===== src/rtl/vga_sync_monitor.sv =====
// VGA receive-side monitor: measures hsync/vsync timing, locks to the expected raster,
// recovers pixel coordinates and exposes status, error count and a colour probe on a device bus.
module vga_sync_monitor #(
  parameter int CD          = 12,
  parameter int HD          = 640,
  parameter int HF          = 16,
  parameter int HB          = 48,
  parameter int HR          = 96,
  parameter int VD          = 480,
  parameter int VF          = 10,
  parameter int VB          = 33,
  parameter int VR          = 2,
  parameter int LOCK_FRAMES = 2,
  parameter int AddrWidth   = 32,
  parameter int DataWidth   = 32
) (
  input  logic                 clk,
  input  logic                 reset,
  input  logic                 pix_tick,
  input  logic                 hsync,
  input  logic                 vsync,
  input  logic [CD-1:0]        rgb,
  input  logic                 device_req_i,
  input  logic                 device_we_i,
  input  logic [AddrWidth-1:0] device_addr_i,
  input  logic [3:0]           device_be_i,
  input  logic [DataWidth-1:0] device_wdata_i,
  output logic                 device_rvalid_o,
  output logic [DataWidth-1:0] device_rdata_o,
  output logic [10:0]          px_x,
  output logic [10:0]          px_y,
  output logic [CD-1:0]        px_rgb,
  output logic                 px_valid,
  output logic                 locked
);

  localparam logic [10:0] HT_W   = 11'(HD + HF + HB + HR);
  localparam logic [10:0] VT_W   = 11'(VD + VF + VB + VR);
  localparam logic [10:0] HD_W   = 11'(HD);
  localparam logic [10:0] VD_W   = 11'(VD);
  localparam logic [10:0] HLOAD  = 11'(HD + HF);
  localparam logic [10:0] VLOAD  = 11'(VD + VF);
  localparam logic [10:0] CNTMAX = 11'h7FF;
  localparam logic [3:0]  LF_W   = 4'(LOCK_FRAMES);

  typedef enum logic [1:0] {
    SEARCH = 2'd0,
    CHECK  = 2'd1,
    LOCKED = 2'd2
  } state_t;

  state_t      state, state_nx;
  logic [1:0]  state_bits;
  logic [3:0]  good_cnt, good_cnt_nx;
  logic        err_inc;

  logic        hs_prev, vs_prev;
  logic        hs_fall, vs_fall;
  logic [10:0] hcnt, lcnt, line_len, frame_len;
  logic [10:0] line_len_new, lcnt_new;
  logic        frame_bad, line_bad, frame_good, sync_lost;
  logic [10:0] hpos, vpos;
  logic        h_wrap;

  logic [10:0]    probe_x, probe_y;
  logic [CD-1:0]  probe_rgb;
  logic           probe_hit;
  logic [15:0]    err_cnt;

  logic                 wr, wr_err, wr_probe;
  logic [DataWidth-1:0] rd_mux;
  logic                 unused_bits;

  assign unused_bits = ^{device_be_i, device_addr_i[AddrWidth-1:5], device_addr_i[1:0],
                         device_wdata_i[DataWidth-1:27], device_wdata_i[15:11]};

  assign hs_fall = pix_tick & hs_prev & ~hsync;
  assign vs_fall = pix_tick & vs_prev & ~vsync;

  assign line_len_new = (hcnt == CNTMAX) ? CNTMAX : hcnt + 11'd1;
  assign lcnt_new     = (hs_fall && lcnt != CNTMAX) ? lcnt + 11'd1 : lcnt;
  assign line_bad     = hs_fall && (line_len_new != HT_W);
  // A bad line on the closing tick still spoils the frame it ends.
  assign frame_good   = (lcnt_new == VT_W) && !frame_bad && !line_bad;
  assign sync_lost    = pix_tick && !hs_fall && (hcnt == CNTMAX - 11'd1);
  assign h_wrap       = !hs_fall && (hpos == HT_W - 11'd1);

  assign wr       = device_req_i & device_we_i;
  assign wr_err   = wr && (device_addr_i[4:2] == 3'd3);
  assign wr_probe = wr && (device_addr_i[4:2] == 3'd4);

  assign locked     = (state == LOCKED);
  assign state_bits = state;

  always_comb begin
    state_nx    = state;
    good_cnt_nx = good_cnt;
    err_inc     = 1'b0;
    if (sync_lost) begin
      state_nx    = SEARCH;
      good_cnt_nx = 4'd0;
      err_inc     = 1'b1;
    end else begin
      case (state)
        SEARCH: begin
          if (vs_fall) begin
            state_nx    = CHECK;
            good_cnt_nx = 4'd0;
          end
        end
        CHECK: begin
          if (vs_fall) begin
            if (frame_good) begin
              good_cnt_nx = good_cnt + 4'd1;
              if (good_cnt + 4'd1 == LF_W) state_nx = LOCKED;
            end else begin
              good_cnt_nx = 4'd0;
              err_inc     = 1'b1;
            end
          end
        end
        LOCKED: begin
          if (line_bad || (vs_fall && !frame_good)) begin
            state_nx    = CHECK;
            good_cnt_nx = 4'd0;
            err_inc     = 1'b1;
          end
        end
        default: state_nx = SEARCH;
      endcase
    end
  end

  always_ff @(posedge clk) begin
    if (reset) begin
      state    <= SEARCH;
      good_cnt <= 4'd0;
      err_cnt  <= 16'd0;
    end else begin
      state    <= state_nx;
      good_cnt <= good_cnt_nx;
      if (wr_err) err_cnt <= 16'd0;
      else if (err_inc && err_cnt != 16'hFFFF) err_cnt <= err_cnt + 16'd1;
    end
  end

  always_ff @(posedge clk) begin
    if (reset) begin
      hs_prev   <= 1'b1;
      vs_prev   <= 1'b1;
      hcnt      <= '0;
      lcnt      <= '0;
      line_len  <= '0;
      frame_len <= '0;
      frame_bad <= 1'b0;
      hpos      <= '0;
      vpos      <= '0;
      px_x      <= '0;
      px_y      <= '0;
      px_rgb    <= '0;
      px_valid  <= 1'b0;
      probe_x   <= '0;
      probe_y   <= '0;
      probe_rgb <= '0;
      probe_hit <= 1'b0;
    end else begin
      px_valid <= 1'b0;
      if (pix_tick) begin
        hs_prev <= hsync;
        vs_prev <= vsync;

        if (hs_fall) begin
          hcnt     <= '0;
          line_len <= line_len_new;
          if (line_bad) frame_bad <= 1'b1;
        end else if (hcnt != CNTMAX) begin
          hcnt <= hcnt + 11'd1;
        end

        if (vs_fall) begin
          frame_len <= lcnt_new;
          lcnt      <= '0;
          frame_bad <= 1'b0;
        end else begin
          lcnt <= lcnt_new;
        end

        if (hs_fall) hpos <= HLOAD;
        else if (h_wrap) hpos <= '0;
        else hpos <= hpos + 11'd1;

        if (vs_fall) vpos <= VLOAD;
        else if (h_wrap) vpos <= (vpos == VT_W - 11'd1) ? 11'd0 : vpos + 11'd1;

        if (state == LOCKED && hpos < HD_W && vpos < VD_W) begin
          px_valid <= 1'b1;
          px_x     <= hpos;
          px_y     <= vpos;
          px_rgb   <= rgb;
        end

        if (state == LOCKED && hpos == probe_x && vpos == probe_y && !wr_probe) begin
          probe_rgb <= rgb;
          probe_hit <= 1'b1;
        end
      end

      if (wr_probe) begin
        probe_x   <= device_wdata_i[10:0];
        probe_y   <= device_wdata_i[26:16];
        probe_hit <= 1'b0;
      end
    end
  end

  always_comb begin
    rd_mux = '0;
    case (device_addr_i[4:2])
      3'd0: rd_mux[7:0] = {good_cnt, state_bits, probe_hit, locked};
      3'd1: rd_mux[10:0] = line_len;
      3'd2: rd_mux[10:0] = frame_len;
      3'd3: rd_mux[15:0] = err_cnt;
      3'd4: begin
        rd_mux[10:0]  = probe_x;
        rd_mux[26:16] = probe_y;
      end
      3'd5: rd_mux[CD-1:0] = probe_rgb;
      default: rd_mux = '0;
    endcase
  end

  // Every request gets exactly one response a cycle later; writes return zero.
  always_ff @(posedge clk) begin
    if (reset) begin
      device_rvalid_o <= 1'b0;
      device_rdata_o  <= '0;
    end else begin
      device_rvalid_o <= device_req_i;
      device_rdata_o  <= (device_req_i && !device_we_i) ? rd_mux : '0;
    end
  end

endmodule


===== config.mk =====
export PLATFORM = ihp-sg13g2
export DESIGN_NAME = vga_sync_monitor
export DESIGN_NICKNAME = d
export VERILOG_FILES = /design/src/rtl/vga_sync_monitor.sv
export SDC_FILE = /design/constraint.sdc
export NUM_CORES = 1
export LEC_CHECK = 0
export ABC_AREA = 1
export ABC_CLOCK_PERIOD_IN_PS = 2070
export BUFFER_PORTS_ARGS = -buffer_cell sg13g2_buf_2
export CORE_MARGIN = 20
export CORE_UTILIZATION = 57
export CTS_BUF_LIST = sg13g2_buf_16
export DETAILED_ROUTE_END_ITERATION = 6
export PLACE_DENSITY = 0.83
export SYNTH_ARGS = -nofsm -noshare
export SYNTH_HDL_FRONTEND = slang
export SYNTH_SLANG_ARGS = --single-unit

===== constraint.sdc =====
create_clock -name clk -period 2.07 [get_ports clk]
set_input_delay 0 -clock clk [delete_from_list [all_inputs] [get_ports clk]]
set_output_delay 0 -clock clk [all_outputs]
set_load 0.05 [all_outputs]

===== ihp-sg13g2_excerpts/config.mk =====
# From ihp-sg13g2/config.mk (excerpt)
# A value set with ?= is a default, which the design's own settings replace.
export DONT_USE_CELLS += \
sg13g2_lgcp_1 \
sg13g2_sighold \
sg13g2_slgcp_1 \
sg13g2_dfrbp_2
export IO_PLACER_V ?= Metal2
export IO_PLACER_H ?= Metal3
export MIN_ROUTING_LAYER    ?= Metal2
export MAX_ROUTING_LAYER    ?= Metal5

===== ihp-sg13g2_excerpts/tech.lef =====
# From ihp-sg13g2/lef/sg13g2_tech.lef (excerpt)
LAYER Metal1
  TYPE ROUTING ;
  DIRECTION HORIZONTAL ;
  PITCH 0.42 ;
  WIDTH 0.16 ;
END Metal1
LAYER Metal2
  TYPE ROUTING ;
  DIRECTION VERTICAL ;
  PITCH 0.48 ;
  WIDTH 0.20 ;
END Metal2
LAYER Metal3
  TYPE ROUTING ;
  DIRECTION HORIZONTAL ;
  PITCH 0.42 ;
  WIDTH 0.20 ;
END Metal3
LAYER Metal4
  TYPE ROUTING ;
  DIRECTION VERTICAL ;
  PITCH 0.48 ;
  WIDTH 0.20 ;
END Metal4
LAYER Metal5
  TYPE ROUTING ;
  DIRECTION HORIZONTAL ;
  PITCH 0.42 ;
  WIDTH 0.20 ;
END Metal5
# From ihp-sg13g2/lef/sg13g2_stdcell.lef (excerpt)
SITE CoreSite
  CLASS CORE ;
  SIZE 0.48 BY 3.78 ;
END CoreSite

===== ihp-sg13g2_excerpts/setRC.tcl =====
# From ihp-sg13g2/setRC.tcl (excerpt)
# kohm/um and pF/um, for estimates until the routed wires are extracted.
set_layer_rc -layer Metal2 -resistance 2.53519E-03 -capacitance 1.69121E-04
set_layer_rc -layer Metal3 -resistance 1.54329E-03 -capacitance 1.82832E-04
set_layer_rc -layer Metal4 -resistance 6.31424E-04 -capacitance 1.66454E-04
set_layer_rc -layer Metal5 -resistance 6.84051E-04 -capacitance 8.57431E-05
set_wire_rc -signal -resistance 2.07259E-03 -capacitance 1.73072E-04
set_wire_rc -clock -resistance 2.48603E-03 -capacitance 1.44812E-04

===== ihp-sg13g2_excerpts/cells.lib =====
/* Parts of the Liberty data used for synthesis and timing (excerpt, values as in the source).
   Cells: for some kinds of gate, the type with the most instances after synthesis of run 1. Some
   cells of the worst setup path after layout of run 1 are included. Delay tables are given for some
   arcs of that path, cut to the rows and columns near its slews and loads. Other cells, attributes
   and tables are omitted. */
/* ihp-sg13g2/lib/sg13g2_stdcell_typ_1p20V_25C.lib */
library (sg13g2_stdcell_typ_1p20V_25C) {
  delay_model : table_lookup;
  capacitive_load_unit (1,pf);
  leakage_power_unit : "1pW";
  time_unit : "1ns";
  voltage_unit : "1V";
  nom_temperature : 25;
  nom_voltage : 1.2;
  operating_conditions (sg13g2_stdcell_typ_1p20V_25C) {
    process : 1;
    temperature : 25;
    voltage : 1.2;
  }
  lu_table_template (TIMING_DELAY_7x7ds1) {
    variable_1 : input_net_transition;
    variable_2 : total_output_net_capacitance;
  }
  cell (sg13g2_a21oi_1) {
    area : 9.072;
    cell_leakage_power : 114.477;
    pin (Y) {
      direction : "output";
      function : "!((A1*A2)+B1)";
    }
    pin (A1) {
      direction : "input";
      capacitance : 0.00301392;
      rise_capacitance : 0.00298592;
      fall_capacitance : 0.00304192;
    }
    pin (A2) {
      direction : "input";
      capacitance : 0.00304949;
      rise_capacitance : 0.00309582;
      fall_capacitance : 0.00300316;
    }
    pin (B1) {
      direction : "input";
      capacitance : 0.00287829;
      rise_capacitance : 0.0029488;
      fall_capacitance : 0.00280779;
    }
  }
  cell (sg13g2_buf_1) {
    area : 7.2576;
    pin (X) {
      direction : "output";
      function : "A";
      timing () {
        related_pin : "A";
        timing_sense : positive_unate;
        timing_type : combinational;
        cell_fall (TIMING_DELAY_7x7ds1) {
          index_1 ("0.0186, 0.0966, 0.174");
          index_2 ("0.001, 0.0234");
          values ( \
            "0.0526983, 0.107891", \
            "0.0854813, 0.142136", \
            "0.105421, 0.163464" \
          );
        }
      }
    }
    pin (A) {
      direction : "input";
      capacitance : 0.00226339;
      rise_capacitance : 0.00229273;
      fall_capacitance : 0.00223405;
    }
  }
  cell (sg13g2_dfrbpq_1) {
    area : 48.9888;
    cell_leakage_power : 510.516;
    pin (Q) {
      direction : "output";
      function : "IQ";
    }
    pin (CLK) {
      direction : "input";
      capacitance : 0.00276968;
      rise_capacitance : 0.00296935;
      fall_capacitance : 0.00253673;
    }
    pin (D) {
      direction : "input";
      capacitance : 0.00141962;
      rise_capacitance : 0.00140953;
      fall_capacitance : 0.00142972;
    }
    pin (RESET_B) {
      direction : "input";
      capacitance : 0.00508666;
      rise_capacitance : 0.00509659;
      fall_capacitance : 0.00507838;
    }
    ff (IQ,IQN) {
      clear : "RESET_B'";
      clocked_on : "CLK";
      next_state : "D";
    }
  }
  cell (sg13g2_dfrbpq_2) {
    area : 50.8032;
    pin (Q) {
      direction : "output";
      function : "IQ";
      timing () {
        related_pin : "CLK";
        timing_sense : non_unate;
        timing_type : rising_edge;
        cell_rise (TIMING_DELAY_7x7ds1) {
          index_1 ("0.0186, 0.0966, 0.174");
          index_2 ("0.001, 0.0468");
          values ( \
            "0.167479, 0.239245", \
            "0.205028, 0.276785", \
            "0.230715, 0.302456" \
          );
        }
      }
    }
    pin (CLK) {
      direction : "input";
      capacitance : 0.00277906;
      rise_capacitance : 0.00297907;
      fall_capacitance : 0.00254571;
    }
    pin (D) {
      direction : "input";
      capacitance : 0.00142328;
      rise_capacitance : 0.00141333;
      fall_capacitance : 0.00143324;
    }
    pin (RESET_B) {
      direction : "input";
      capacitance : 0.00513072;
      rise_capacitance : 0.00514108;
      fall_capacitance : 0.00512209;
    }
    ff (IQ,IQN) {
      clear : "RESET_B'";
      clocked_on : "CLK";
      next_state : "D";
    }
  }
  cell (sg13g2_inv_1) {
    area : 5.4432;
    cell_leakage_power : 63.0032;
    pin (Y) {
      direction : "output";
      function : "!(A)";
    }
    pin (A) {
      direction : "input";
      capacitance : 0.00286745;
      rise_capacitance : 0.0029192;
      fall_capacitance : 0.00281571;
    }
  }
  cell (sg13g2_nor3_1) {
    area : 9.072;
    pin (Y) {
      direction : "output";
      function : "!(A+B+C)";
      timing () {
        related_pin : "C";
        timing_sense : negative_unate;
        timing_type : combinational;
        cell_rise (TIMING_DELAY_7x7ds1) {
          index_1 ("0.0186, 0.0966");
          index_2 ("0.001, 0.0234");
          values ( \
            "0.05497, 0.255903", \
            "0.079928, 0.28532" \
          );
        }
      }
    }
    pin (A) {
      direction : "input";
      capacitance : 0.00301098;
      rise_capacitance : 0.00297013;
      fall_capacitance : 0.00305182;
    }
    pin (B) {
      direction : "input";
      capacitance : 0.00302226;
      rise_capacitance : 0.00301265;
      fall_capacitance : 0.00303188;
    }
    pin (C) {
      direction : "input";
      capacitance : 0.00289876;
      rise_capacitance : 0.00297618;
      fall_capacitance : 0.00282134;
    }
  }
  cell (sg13g2_o21ai_1) {
    area : 9.072;
    pin (Y) {
      direction : "output";
      function : "!((A1+A2)*B1)";
      timing () {
        related_pin : "A1";
        timing_sense : negative_unate;
        timing_type : combinational;
        cell_fall (TIMING_DELAY_7x7ds1) {
          index_1 ("0.0186, 0.0966");
          index_2 ("0.0234, 0.039, 0.0648");
          values ( \
            "0.141384, 0.206096, 0.312835", \
            "0.176555, 0.241735, 0.348663" \
          );
        }
      }
    }
    pin (A1) {
      direction : "input";
      capacitance : 0.00337155;
      rise_capacitance : 0.00346418;
      fall_capacitance : 0.00327892;
    }
    pin (A2) {
      direction : "input";
      capacitance : 0.0033406;
      rise_capacitance : 0.00352754;
      fall_capacitance : 0.00315366;
    }
    pin (B1) {
      direction : "input";
      capacitance : 0.00320963;
      rise_capacitance : 0.00329962;
      fall_capacitance : 0.00311964;
    }
  }
}

# After elaboration in Yosys (flattened, before gate mapping)
# Cells that the tools add are included.
# W data, S select, Z words.
[totals]
regBits = 194
output_inout_bits = 69
input_bits = 87
[classes]
reduce_logical = 47
n_bitwise = 11
eq_ne = 24
add_sub_neg = 6
n_lt_le_gt_ge = 2
muxes = 33
[ops]
columns = ["cell", "count"]
rows = [
  ["$mux W11", 10],
  ["$pmux W8 S6", 1],
  ["$add A11 B1 Y11 const B", 4],
  ["$eq A11 B10 Y1 const B", 3],
  ["$eq A11 B11 Y1", 2],
  ["$eq A11 B11 Y1 const B", 2],
  ["$ne A11 B11 Y1 const B", 2],
  ["$logic_and A1 B1 Y1", 17],
  ["$add A16 B1 Y16 const B", 1],
  ["$mux W4", 4],
  ["$ne A16 B16 Y1 const B", 1],
  ["$pmux W3 S5", 1],
  ["$pmux W4 S3", 1],
  ["$reduce_and A2 Y1", 6],
  ["$lt A11 B10 Y1 const B", 1],
  ["$lt A11 B9 Y1 const B", 1],
  ["$ne A11 B10 Y1 const B", 1],
  ["$mux W2", 5],
  ["$reduce_or A2 Y1", 5],
  ["$mux W1", 8],
  ["$ne A2 B2 Y1 const B", 4],
  ["$reduce_bool A2 Y1", 4],
  ["$eq A3 B2 Y1 const B", 2],
  ["$eq A3 B3 Y1 const B", 2],
  ["other kinds (19)", 35],
]

# Logic depth before layout (Yosys ltp)
# Gate-level depths: netlist of run 1.
[depth]
depth_word = 14
mapped_depth = 19

# Worst setup path after synthesis of run 1
# No wires, ideal clock.
[synth_timing]
path_kind = "register to register"
startpoint = "reg hcnt[0]"
endpoint = "reg err_cnt[1]"
path_buffers = 3
required_ps = 1952
synth_period_minus_slack_ps = 1710
setup_slack_ps = 360
arrival_time_ps = 1592
path_stages_with_launch = 18
setup_ps = 118
cell_sequence = "dfrbpq_1 > buf_8 > nand3_1 > nor2_2 > nand3_1 > buf_4 > nand2b_2 > nand2_1 > a21oi_2 > nand3_1 > nand2_2 > nand3_1 > nand3_1 > nand3_1 > buf_8 > nand2_2 > nand2_2 > nor2b_2"
[synth_via]
elab_chain_cells = 13
word_cells_on_any_way = 18
classes_between = "add/sub: 1; eq/ne: 3; mux: 6; reduce/logical: 8"
[synth_rtl]
columns = ["item", "line_no", "text"]
rows = [
  ["from (decl)", "59", "logic [10:0] hcnt, lcnt, line_len, frame_len;"],
  ["from (signal assigned)", "177", "hcnt <= hcnt + 11'd1;"],
  ["$add A11 B1 Y11 / $eq A11 B11 Y1 (equally long branches)", "80", "assign line_len_new = (hcnt == CNTMAX) ? CNTMAX : hcnt + 11'd1;"],
  ["$mux W11", "80", ""],
  ["$ne A11 B10 Y1", "82", "assign line_bad = hs_fall && (line_len_new != HT_W);"],
  ["$logic_and A1 B1 Y1", "82", ""],
  ["$logic_not A1 Y1", "84", "assign frame_good = (lcnt_new == VT_W) && !frame_bad && !line_bad;"],
  ["$logic_and A1 B1 Y1", "84", ""],
  ["$logic_not A1 Y1", "123", "if (line_bad || (vs_fall && !frame_good)) begin"],
  ["$logic_and A1 B1 Y1", "123", ""],
  ["$logic_or A1 B1 Y1", "123", ""],
  ["$mux W1", "123", ""],
  ["$pmux W1 S2", "104", "case (state)"],
  ["$mux W1 (*)", "99", "if (sync_lost) begin"],
  ["$logic_and A1 B1 Y1 (*)", "143", "else if (err_inc && err_cnt != 16'hFFFF) err_cnt <= err_cnt + 16'd1;"],
  ["to (signal assigned)", "143", ""],
  ["to (decl)", "68", "logic [15:0] err_cnt;"],
]
# Mark *: on every way between the ends. The rest lies on a longest branch, timed or not.
# A chain may end at the register's enable or synchronous reset.

# Worst setup path in the final report of run 1
[layout_timing]
startpoint = "reg lcnt[0]"
endpoint = "reg lcnt[8]"
[layout_via]
elab_chain_cells = 4
word_cells_on_any_way = 5
classes_between = "add/sub: 1; eq/ne: 1; mux: 2; reduce/logical: 1"
[layout_rtl]
columns = ["item", "line_no", "text"]
rows = [
  ["from (decl)", "59", ""],
  ["from (signal assigned)", "185", "lcnt <= lcnt_new;"],
  ["parallel branches: the longest is 2 deep, another holds $add A11 B1 Y11", "--", ""],
  ["$mux W11 (*)", "81", "assign lcnt_new = (hs_fall && lcnt != CNTMAX) ? lcnt + 11'd1 : lcnt;"],
  ["$mux W11 (*)", "180", "if (vs_fall) begin"],
]
# Mark *: on every way between the ends.

# The excerpt's cells in the synthesized netlist of run 1
[synth_cell_usage]
columns = ["cell_type", "count", "area_um2"]
rows = [
  ["dfrbpq_1", 189, 9258.9],
  ["inv_1", 129, 702.2],
  ["a21oi_1", 123, 1115.9],
  ["o21ai_1", 103, 934.4],
  ["buf_1", 49, 355.6],
  ["nor3_1", 35, 317.5],
  ["other types (29)", 424, 4051.8],
  ["all cells", 1052, 16736.3],
]

# Worst setup path after layout of run 1, arc by arc
# Extracted parasitics: loads include the wires, and delays are computed at the effective capacitance, not at the whole load.
[layout_launch]
path_kind = "register to register"
launch_clk_at_ns = 0.2882
[layout_arcs]
columns = ["cell_type", "arc", "edge_in_out", "wire_delay_in_ns", "input_slew_ns", "output_load_pF", "cell_delay_ns", "out_arrival_ns"]
rows = [
  ["dfrbpq_2", "CLK to Q", "rise to rise", 0.0000, 0.0218, 0.0218, 0.2013, 0.4895],
  ["nand2_2", "B to Y", "rise to fall", 0.0006, 0.0563, 0.0118, 0.0700, 0.5601],
  ["nor2_2", "A to Y", "fall to rise", 0.0002, 0.0501, 0.0105, 0.0784, 0.6386],
  ["nand3_1", "B to Y", "rise to fall", 0.0001, 0.0650, 0.0129, 0.1434, 0.7821],
  ["nor2_2", "A to Y", "fall to rise", 0.0002, 0.1291, 0.0193, 0.1322, 0.9144],
  ["buf_1", "A to X", "rise to rise", 0.0002, 0.1033, 0.0060, 0.0996, 1.0143],
  ["o21ai_1", "A1 to Y", "rise to fall", 0.0001, 0.0364, 0.0240, 0.1517, 1.1661],
  ["buf_1", "A to X", "fall to fall", 0.0004, 0.1531, 0.0038, 0.1074, 1.2739],
  ["buf_1", "A to X", "fall to fall", 0.0000, 0.0268, 0.0045, 0.0648, 1.3388],
  ["buf_1", "A to X", "fall to fall", 0.0000, 0.0240, 0.0086, 0.0737, 1.4125],
  ["buf_1", "A to X", "fall to fall", 0.0002, 0.0357, 0.0074, 0.0757, 1.4884],
  ["buf_1", "A to X", "fall to fall", 0.0001, 0.0324, 0.0082, 0.0762, 1.5648],
  ["buf_1", "A to X", "fall to fall", 0.0002, 0.0346, 0.0049, 0.0691, 1.6341],
  ["buf_1", "A to X", "fall to fall", 0.0000, 0.0253, 0.0089, 0.0749, 1.7090],
  ["buf_1", "A to X", "fall to fall", 0.0002, 0.0364, 0.0097, 0.0816, 1.7908],
  ["buf_1", "A to X", "fall to fall", 0.0002, 0.0390, 0.0048, 0.0708, 1.8617],
  ["buf_1", "A to X", "fall to fall", 0.0001, 0.0253, 0.0066, 0.0693, 1.9311],
  ["buf_1", "A to X", "fall to fall", 0.0001, 0.0298, 0.0035, 0.0636, 1.9948],
  ["buf_1", "A to X", "fall to fall", 0.0000, 0.0214, 0.0034, 0.0597, 2.0545],
  ["buf_1", "A to X", "fall to fall", 0.0000, 0.0207, 0.0051, 0.0636, 2.1181],
  ["buf_1", "A to X", "fall to fall", 0.0001, 0.0253, 0.0071, 0.0705, 2.1886],
  ["buf_1", "A to X", "fall to fall", 0.0001, 0.0311, 0.0078, 0.0747, 2.2634],
  ["nor3_1", "C to Y", "fall to rise", 0.0001, 0.0333, 0.0024, 0.0722, 2.3358],
]
[layout_capture]
arrival_time_ns = 2.3358
required_ns = 2.2236
setup_slack_ns = -0.1122

==> results of run 1 <==
==> metal layers <==
layer / global-route usage [%] / vias up
Metal5: 0 / -
Metal3: 17.6 / 625
Metal4: 0.604 / 20
Metal2: 32.0 / 4404
Metal1: - / 4404
==> logic make-up after synthesis <==
group | count (synthesis) | synth area share (%)
AOI/OAI and AO/OA | 285 | 16.4
DFF | 189 | 55.3
xor gates and xnor gates | 30 | 2.60
other | 2 | 0.0867
buffers and inverters | 189 | 7.34
and+or+nand+nor | 357 | 18.2
==> worst min-delay path: cells and delay by family <==
| kind | cells | cell delay [ns] |
|---|---|---|
| AOI/OAI and AO/OA | 2 | 0.19 |
| buffers and inverters | 1 | 0.05 |
==> cell usage in the layout (no fill, tap or decap), types with 15 or more instances in the layout <==
cell type / n
buf_1: 123
nor2_2: 15
nor3_1: 35
o21ai_1: 103
xnor2_1: 25
nand2_1: 102
buf_2: 112
a21oi_1: 123
inv_1: 132
nor2_1: 82
nand3_1: 38
dlygate4sd3_1: 39
dfrbpq_1: 185
nand2_2: 24
buf_16: 49
tiehi: 189
a22oi_1: 41
==> power by group through the flow <==
stage	logic (mW)	registers, mW	clock network [mW]
after floorplan	0.226	5.09	0
after global placement	0.330	5.10	0
after detailed placement	0.337	5.10	0
after CTS	0.392	5.06	4.77
after global routing	0.461	5.07	4.99
final	0.424	5.06	4.83
==> per-stage QoR <==
stage	power (mW)	util [%]	cell area, sq um
2_1_floorplan	5.32	-	18100
3_3_place_gp	5.43	67.6	19200
3_5_place_dp	5.43	67.6	19200
4_1_cts	10.2	77.7	22100
5_1_grt	10.5	79.2	22500
6_report	10.3	79.2	22500
==> flip-flops by register name, summed over array words and instances, names as in the netlist, 11 cells and up <==
name,flops
px_x,11
err_cnt,16
px_y,11
probe_rgb,12
hpos,11
px_rgb,12
probe_x,11
device_rdata_o,27
lcnt,11
vpos,11
line_len,11
hcnt,11
probe_y,11
frame_len,11
==> worst min path at each step <==
stage / cells after the start / to / slack, ns / startpoint
after floorplan: 2 / device_rvalid_o / 0.09 / device_req_i
after global placement: 3 / device_rvalid_o / 0.16 / device_req_i
after detailed placement: 3 / device_rvalid_o / 0.17 / device_req_i
after CTS: 3 / probe_x[8] / 0.02 / device_wdata_i[8]
after global routing: 3 / probe_x[8] / 0.04 / device_wdata_i[8]
final: 3 / probe_x[8] / 0.03 / device_wdata_i[8]
==> Yosys cell counts, types with 4 or more instances <==
cell type / count / area share (%)
dfrbpq_1: 189 / 55
xor2_1: 5 / 0.43
and3_1: 4 / 0.30
o21ai_1: 103 / 5.6
nor4_1: 4 / 0.26
xnor2_1: 25 / 2.2
nand2_1: 106 / 4.6
nand2_2: 20 / 1.3
a21oi_1: 123 / 6.7
and2_1: 8 / 0.43
a221oi_1: 12 / 1.0
nor3_1: 35 / 1.9
buf_1: 49 / 2.1
inv_1: 129 / 4.2
nand2b_1: 13 / 0.70
nor2_2: 14 / 0.91
nor2b_1: 10 / 0.54
nand4_1: 11 / 0.72
nor2_1: 83 / 3.6
a22oi_1: 41 / 2.7
nand3_1: 38 / 2.1
a21oi_2: 4 / 0.35
==> repair_timing <==
item	CTS	global route
gates resized for setup	0	12
endpoints found under the setup margin	0	16
setup buffers	0	50
hold buffers	39	0
hold endpoints to repair	51	0
==> layout make-up <==
class | instances | share of cell area, %
Sequential cell | 189 | 41.1
Antenna cell | 2 | 0.0483
Timing Repair Buffer | 278 | 11.6
Multi-Input combinational cell | 672 | 27.8
Inverter | 131 | 3.25
Tie cell | 194 | 6.25
Clock inverter | 3 | 0.0725
Clock buffer | 49 | 9.87
==> flow_metrics.py, run 1 <==
metrics = {
    "placed_design": {
        "io_buffer_count": 107,
        "dp_hpwl_microns": 27600,
        "dp_slack_ns": 0.117,
        "gp_congestion": 0.534,
        "dp.cells": 1375,
    },
    "clock_tree": {
        "cts_root_buffer": "buf_16",
        "cts_buffer_depth": 3,
        "clock-sinks": 189,
        "cts.htree.levels": 5,
        "cts_tree": "done",
        "clk_pin_slew_worst_paths_ns": 0.02,
        "clk_latency_ns": 0.30,
        "numCtsBuffers": 49,
    },
    "power": {
        "internal_power_mw": 8.60,
        "p_leak_nw": 566,
        "comb_power_share_pct": 4.1,
        "irDropWorstVdd_v": 0.00855,
        "p_per_area_nw_per_um2": 458,
        "switching_share_pct": 16.6,
        "pwr-share-clk_pct": 46.8,
        "seq_power_share_pct": 49.1,
        "switching_power_mw": 1.71,
    },
    "floorplanning": {
        "die-area_sq_um": 44700,
        "ios": 156,
        "initial_utilization_pct": 58.9,
        "n_tap_cell": 0,
        "die_w_microns": 211,
        "core-area_sq_um": 28400,
        "chipHeight_microns": 211,
        "rows": 44,
    },
    "route": {
        "via_count": 9453,
        "vias_per_cell": 6.23,
        "top_layer": "Metal5",
        "dr.pass1.iters": 5,
        "metal3_length_microns": 17800,
        "drt-initial-drc-count": 855,
        "remaining_drc_errors": 0,
        "drt-wirelength-per-cell_microns": 28.8,
        "routed_wl_microns": 43700,
        "ant_nets": 0,
        "wl_metal4_microns": 3890,
        "metal2Wirelength_microns": 21800,
    },
    "yosys": {
        "yosys_most_used_dff": "dfrbpq_1",
        "syn-cell-area_sq_um": 16700,
        "syn_area_per_cell_sq_um": 15.9,
        "ys_warn_count": 1,
        "synth_seq_cells": 189,
        "syn_inst": 1052,
        "ys_seq_area_share_pct": 55.3,
        "synth_cell_type_count": 35,
    },
    "worst_setup_path": {
        "cp_num_buf_inv": 16,
        "cp-start-kind": "flip-flop",
        "crit_end": "lcnt[8]",
        "setup.worst_path.start": "lcnt[0]",
        "critPathMaxStageDelay_ns": 0.20,
        "path_delay_family": "buffers and inverters",
        "r2r-start": "lcnt[0]",
        "cp-end-kind": "flip-flop",
        "crit_slowest_cell": "dfrbpq_2",
        "required_ns": 2.22,
        "r2r.worst_path.cells": 22,
        "timing_worst_setup_path_type": "flip-flop to flip-flop",
        "cp.arrival_ns": 2.34,
        "cpMostUsedCell": "buf_1",
        "ff2ff_setup_slack_ns": -0.11,
        "path_depth": 22,
        "crit_fanout": 3,
        "crit_chain": "nand2_2 > nor2_2 > nand3_1 > nor2_2 > buf_1 > o21ai_1 > buf_1 > buf_1 > buf_1 > buf_1 > buf_1 > buf_1 > buf_1 > buf_1 > buf_1 > buf_1 > buf_1 > buf_1 > buf_1 > buf_1 > buf_1 > nor3_1",
        "r2r-end": "lcnt[8]",
    },
    "grt": {
        "grt_pass1_vias": 8750,
        "grt-ovfl-total": 0,
        "grt_usage_pct": 12.1,
        "antenna_found_initial": 0,
        "grt_max_degree": 17,
        "grt_pass1_wl_microns": 62300,
    },
    "cells_and_area": {
        "nNetsFinal": 1602,
        "layout.cells.non_filler": 1518,
        "num-fill-cells": 980,
        "area.sequential_sq_um": 9270,
        "area_growth_pct": 34.6,
        "drive_gt1_share_pct": 14.6,
        "multi_input_area_sq_um": 6250,
    },
    "sta": {
        "maxSlewHeadroom_pct": 76.6,
        "fin_crit_sh_pct": 105,
        "setup_ws_ns": -0.112,
        "finalSetupTns_ns": -0.187,
        "clock_skew_ns": 0.0171,
        "worst_slew_pin_slew_ns": 0.587,
        "slew_violations": 0,
        "fin_crit_ns": 2.18,
        "max_freq_mhz": 458,
        "whs_ns": 0.0339,
        "setup_viol": 3,
        "finalHoldViolCount": 0,
        "drv_fanout": 1,
    },
    "status": {
        "status": "finished, violations left",
        "violations": "fanout limit, setup timing",
    },
    "job": {
        "maxCapViolations": 0,
    },
    "min_path": {
        "min_path_type": "input pin to flip-flop",
    },
}
Power figures use the tool's default switching activity.
==> run 2: changes to the inputs <==
CELL_PAD_IN_SITES_DETAIL_PLACEMENT = 1   (was not set)
CELL_PAD_IN_SITES_GLOBAL_PLACEMENT = 1   (was not set)
CORE_UTILIZATION = 45   (was 57)
PLACE_DENSITY = 0.82   (was 0.83)
==> run 2 against run 1 <==
The run still ends with fanout limit, setup timing unresolved. Clock skew shrank 0.0046 ns. Wire length grew 5.0%. Worst setup slack lost 0.068 ns. Final cell count shrank 0.53%. Cell area is essentially flat. Hold slack lost 0.020 ns. Global-route usage shrank 1.5 points. Combinational power is essentially flat. Non-clock buffer count shrank 6. Sequential power is essentially flat. Flip-flop and latch count is the same. Critical path type unchanged. Critical endpoint is now err_cnt[3]. Largest cell class unchanged.
==> flow_metrics.py, run 2 (synthesized netlist as in run 1, its figures left out) <==
metrics = {
    "status": {
        "status": "finished, violations left",
        "violations": "fanout limit, setup timing",
    },
    "cells_and_area": {
        "top_register": "device_rdata_o",
        "layout_commonest_cell": "tiehi",
        "n_antenna_cell": 0,
        "final_area_sq_um": 22500,
        "nNetsFinal": 1596,
        "area_growth_pct": 34.5,
        "layout.cells.non_filler": 1510,
        "layout_common_cells": "tiehi, dfrbpq_1, inv_1",
        "largestRegisters": "device_rdata_o (27), err_cnt (16)",
        "largest_reg_flops": 27,
        "drive_gt1_share_pct": 15.8,
    },
    "worst_setup_path": {
        "path_delay_family": "buffers and inverters",
        "required_ns": 2.23,
        "crit_slowest_cell": "dfrbpq_2",
        "timing_worst_setup_path_type": "flip-flop to flip-flop",
        "cp.arrival_ns": 2.41,
        "cp-end-kind": "flip-flop",
        "cpMostUsedCell": "buf_1",
        "crit_chain": "nand3_1 > buf_1 > buf_1 > buf_1 > buf_1 > buf_1 > buf_1 > buf_1 > buf_1 > buf_1 > buf_1 > buf_1 > buf_1 > buf_1 > buf_1 > buf_1 > buf_1 > buf_1 > buf_1 > buf_1 > inv_1 > nand3_1 > a21oi_1",
        "crit_fanout": 3,
        "cp-start-kind": "flip-flop",
        "critPathMaxStageDelay_ns": 0.20,
        "cp_num_buf_inv": 20,
    },
    "floorplanning": {
        "rows": 50,
        "core-area_sq_um": 36400,
        "initial_utilization_pct": 46.0,
        "die-area_sq_um": 54200,
        "chipHeight_microns": 233,
        "die_w_microns": 233,
        "n_tap_cell": 0,
        "ios": 156,
    },
    "job": {
        "maxCapViolations": 0,
    },
    "route": {
        "drt-initial-drc-count": 446,
        "drt-wirelength-per-cell_microns": 30.4,
        "via_count": 8936,
        "vias_per_cell": 5.92,
        "ant_nets": 0,
        "remaining_drc_errors": 0,
        "dr.pass1.iters": 4,
        "routed_wl_microns": 45900,
    },
    "sta": {
        "setup_ws_ns": -0.180,
        "maxSlewHeadroom_pct": 83.0,
        "finalHoldViolCount": 0,
        "fin_crit_ns": 2.25,
        "slew_violations": 0,
        "fin_crit_sh_pct": 109,
        "drv_fanout": 1,
        "max_freq_mhz": 444,
        "rsz0062_at_grt": "yes",
        "clock_skew_ns": 0.0125,
        "finalSetupTns_ns": -0.574,
        "worst_slew_pin_slew_ns": 0.425,
        "setup_viol": 6,
    },
    "grt": {
        "grt-ovfl-total": 0,
        "grt_max_degree": 17,
        "grt_usage_pct": 10.6,
        "grt_pass1_wl_microns": 66400,
        "antenna_found_initial": 0,
        "grt_pass1_vias": 8935,
    },
    "power": {
        "p_per_area_nw_per_um2": 458,
        "p_total_mw": 10.3,
        "p_leak_nw": 845,
        "irDropWorstVdd_v": 0.0138,
    },
    "placed_design": {
        "dp_hpwl_microns": 30500,
        "io_buffer_count": 107,
        "dp.cells": 1374,
        "gp_congestion": 0.515,
        "placed_area_sq_um": 19200,
    },
    "min_path": {
        "min_path_type": "input pin to flip-flop",
    },
    "clock_tree": {
        "cts_root_buffer": "buf_16",
        "cts_tree": "done",
        "cts.htree.levels": 5,
        "clock-sinks": 189,
        "cts_buffer_depth": 3,
        "numCtsBuffers": 49,
        "clk_pin_slew_worst_paths_ns": 0.02,
        "clk_latency_ns": 0.30,
    },
}
-- run 2: cell types whose count changed in the layout (fill, tap and decap cells not counted), sizes merged --
cell         change
antennanp        -2
buf              -5
dlygate4sd3      -1
-- run 2: path summary, 6_finish.rpt --
kind	endpoint	slack, ns	start	cells past startpoint
max	err_cnt[3]	-0.18	err_cnt[1]	23
min	vs_prev	0.01	pix_tick	4
max reg2reg	err_cnt[3]	-0.18	err_cnt[1]	23
min reg2reg	px_y[9]	0.28	px_y[9]	1
-- run 2: worst min-delay path, stage by stage --
cell and delay [ns]:
buf_2 0.09, nand2b_1 0.07, o21ai_1 0.05, nand2_1 0.03
-- run 2: power by group --
group          switching, mW  internal, mW
combinational          0.282         0.142
sequential            0.0354          5.03
clock                   1.39          3.43
-- run 2: metal layers --
metal	track usage, %	wire length, microns
Metal5	0	18
Metal4	0.531	2260
Metal2	28.1	25100
Metal3	15.2	18400
-- run 2: layout make-up --
type                            count  area (sq um)
Timing Repair Buffer              272          2560
Clock buffer                       49          2220
Tie cell                          194          1410
Multi-Input combinational cell    672          6290
Fill cell                        2393         13900
Sequential cell                   189          9270
Inverter                          131           733
Clock inverter                      3          16.3
-- run 2: repair_timing --
action | in CTS | in global routing
resized for setup | 1 | 30
setup buffers | 0 | 48
endpoints found under the hold margin | 49 | 0
pin swaps | 0 | 21
hold buffers | 38 | 0
setup endpoints to repair | 1 | 19
-- run 2: per-stage QoR --
stage | hold slack, ns | util, % | setup WS [ns]
floorplan | 0.0916 | - | 0.360
global placement | 0.177 | 52.8 | 0.153
detailed placement | 0.180 | 52.8 | 0.0699
CTS | 0.00129 | 60.7 | 0.0170
global route | 0.0246 | 61.9 | -0.284
finish | 0.0143 | 61.9 | -0.180
==> run 3: changes to the inputs <==
==> constraint.sdc (replaced) <==
create_clock -name clk -period 2.07 [get_ports clk]
set_input_delay 0.3105 -clock clk [delete_from_list [all_inputs] [get_ports clk]]
set_output_delay 0.3105 -clock clk [all_outputs]
set_load 0.05 [all_outputs]
==> run 3 against run 2 <==
The run ends with fanout limit unresolved. Utilization decreased by 2.2 points. Die area unchanged. Final cell count decreased by 3.8%. Critical path type unchanged. Largest cell class unchanged. Largest power group unchanged.
==> flow_metrics.py, run 3 (synthesized netlist as in run 1, its figures left out) <==
metrics = {
    "route": {
        "dr.pass1.iters": 5,
        "drt-wirelength-per-cell_microns": 28.8,
        "routed_wl_microns": 41800,
        "metal3_length_microns": 17400,
        "wl_metal4_microns": 1430,
        "drt-initial-drc-count": 421,
        "metal2Wirelength_microns": 23000,
        "remaining_drc_errors": 0,
        "via_count": 8362,
        "ant_nets": 0,
        "vias_per_cell": 5.76,
    },
    "placed_design": {
        "gp_congestion": 0.517,
        "io_buffer_count": 107,
        "dp_hpwl_microns": 31400,
        "placed_area_sq_um": 19300,
    },
    "clock_tree": {
        "cts_tree": "done",
        "cts_buffer_depth": 3,
        "clock-sinks": 189,
        "clk_latency_ns": 0.30,
        "numCtsBuffers": 49,
        "clk_pin_slew_worst_paths_ns": 0.02,
        "cts_root_buffer": "buf_16",
        "ctsHoldBuffers": 0,
        "cts.htree.levels": 5,
    },
    "floorplanning": {
        "core-area_sq_um": 36400,
        "initial_utilization_pct": 46.0,
        "die_w_microns": 233,
        "chipHeight_microns": 233,
        "die-area_sq_um": 54200,
        "n_tap_cell": 0,
        "rows": 50,
        "ios": 156,
    },
    "power": {
        "irDropWorstVdd_v": 0.0127,
        "p_leak_nw": 883,
        "switching_share_pct": 16.2,
        "comb_power_share_pct": 3.7,
        "switching_power_mw": 1.66,
        "internal_power_mw": 8.56,
        "p_per_area_nw_per_um2": 471,
        "pwr-share-clk_pct": 46.8,
        "p_total_mw": 10.2,
        "seq_power_share_pct": 49.5,
    },
    "sta": {
        "clock_skew_ns": 0.0237,
        "drv_fanout": 1,
        "worst_slew_pin_slew_ns": 0.505,
        "fin_crit_sh_pct": 93.7,
        "setup_viol": 0,
        "finalSetupTns_ns": 0,
        "fin_crit_ns": 1.94,
        "finalHoldViolCount": 0,
        "maxSlewHeadroom_pct": 79.9,
        "max_freq_mhz": 516,
        "slew_violations": 0,
    },
    "cells_and_area": {
        "nNetsFinal": 1538,
        "final_area_sq_um": 21700,
        "layout_common_cells": "tiehi, dfrbpq_1, inv_1",
        "layout_commonest_cell": "tiehi",
        "top_register": "device_rdata_o",
        "n_antenna_cell": 0,
        "drive_gt1_share_pct": 15.7,
        "largest_reg_flops": 27,
        "area_growth_pct": 29.8,
        "largestRegisters": "device_rdata_o (27), err_cnt (16)",
    },
    "min_path": {
        "min_from": "reset",
        "min_path_type": "input pin to flip-flop",
        "hold_path_end": "device_rvalid_o",
        "holdPathStages": 2,
    },
    "worst_setup_path": {
        "r2r-start": "lcnt[3]",
        "critPathMaxStageDelay_ns": 0.20,
        "crit_fanout": 7,
        "cp.arrival_ns": 2.11,
        "crit_chain": "nand2_2 > nor2_2 > nand4_1 > buf_2 > buf_1 > nand4_1 > xnor2_1 > nand2_1 > nor2_1 > nand3_1 > nand3_1 > nand3_1 > buf_8 > buf_2 > nand2_1 > nand2_1 > a21oi_2",
        "r2r-end": "err_cnt[9]",
        "cp-start-kind": "flip-flop",
        "timing_worst_setup_path_type": "flip-flop to flip-flop",
        "r2r.worst_path.cells": 17,
        "ff2ff_setup_slack_ns": 0.13,
        "crit_slowest_cell": "dfrbpq_2",
        "required_ns": 2.24,
        "cp-end-kind": "flip-flop",
    },
    "grt": {
        "grt_usage_pct": 10.1,
        "grt-ovfl-total": 0,
        "antenna_found_initial": 0,
        "grt_pass1_vias": 8826,
        "grt_pass1_wl_microns": 63800,
        "grt_max_degree": 17,
    },
    "status": {
        "status": "finished, violations left",
        "violations": "fanout limit",
    },
    "job": {
        "maxCapViolations": 0,
    },
}
==> run 3: layout make-up <==
cell class	instances	area [sq um]
clock buffers	49	2220
clock inverters	3	16.3
multi-input cells	672	6280
flip-flops and latches	189	9270
repair buffers	214	1800
tie cells	194	1410
inverters	131	735
fillers	2429	14700
==> run 3: worst max-delay path by stage <==
stage            endpoint  slack, ns     from
3_5_place_dp   err_cnt[9]      -0.13    hsync
4_1_cts        err_cnt[9]       0.01  lcnt[3]
6_report       err_cnt[9]       0.13  lcnt[3]
2_1_floorplan  err_cnt[1]       0.30    hsync
3_3_place_gp   err_cnt[7]       0.02    hsync
5_1_grt        err_cnt[8]     -0.004  lcnt[1]
==> run 3: layer usage <==
layer | global-route usage, % | share of wire [%]
Metal2 | 26.9 | 55
Metal3 | 14.7 | 41
Metal4 | 0.241 | 3.4
Metal5 | 0 | 0.029
==> run 3: power by group through the flow <==
stage / clock network (mW) / logic, mW / registers (mW)
3_3_place_gp: 0 / 0.344 / 5.09
5_1_grt: 4.97 / 0.417 / 5.07
6_report: 4.79 / 0.375 / 5.06
4_1_cts: 4.82 / 0.360 / 5.06
2_1_floorplan: 0 / 0.226 / 5.09
3_5_place_dp: 0 / 0.351 / 5.10
==> run 3: stage by stage <==
| stage | std cells | hold slack, ns | setup slack [ns] | utilization [%] |
|---|---|---|---|---|
| finish | 1452 | 0.198 | 0.130 | 59.7 |
| global route | 1452 | 0.143 | -0.00441 | 59.7 |
| global placement | 1380 | 0.273 | 0.0226 | 52.9 |
| CTS | 1434 | 0.169 | 0.0135 | 59.2 |
| detailed placement | 1380 | 0.274 | -0.125 | 52.9 |
| floorplan | 1244 | 0.268 | 0.296 | - |
==> run 3: what timing repair did <==
action                                  in CTS  in global routing
pin swaps                                    1                 14
resized for setup                            2                 17
cloned                                       0                  0
endpoints found under the setup margin       3                 22
setup buffers                                2                 18
==> run 3: worst max-delay path, delay by kind of cell, from the launching register on <==
family	cells	cell delay, ns
AO/OA/AOI/OAI	1	0.08
AND/OR/NAND/NOR	11	0.97
XOR/XNOR	1	0.13
flip-flops	1	0.20
buffers and inverters	4	0.45
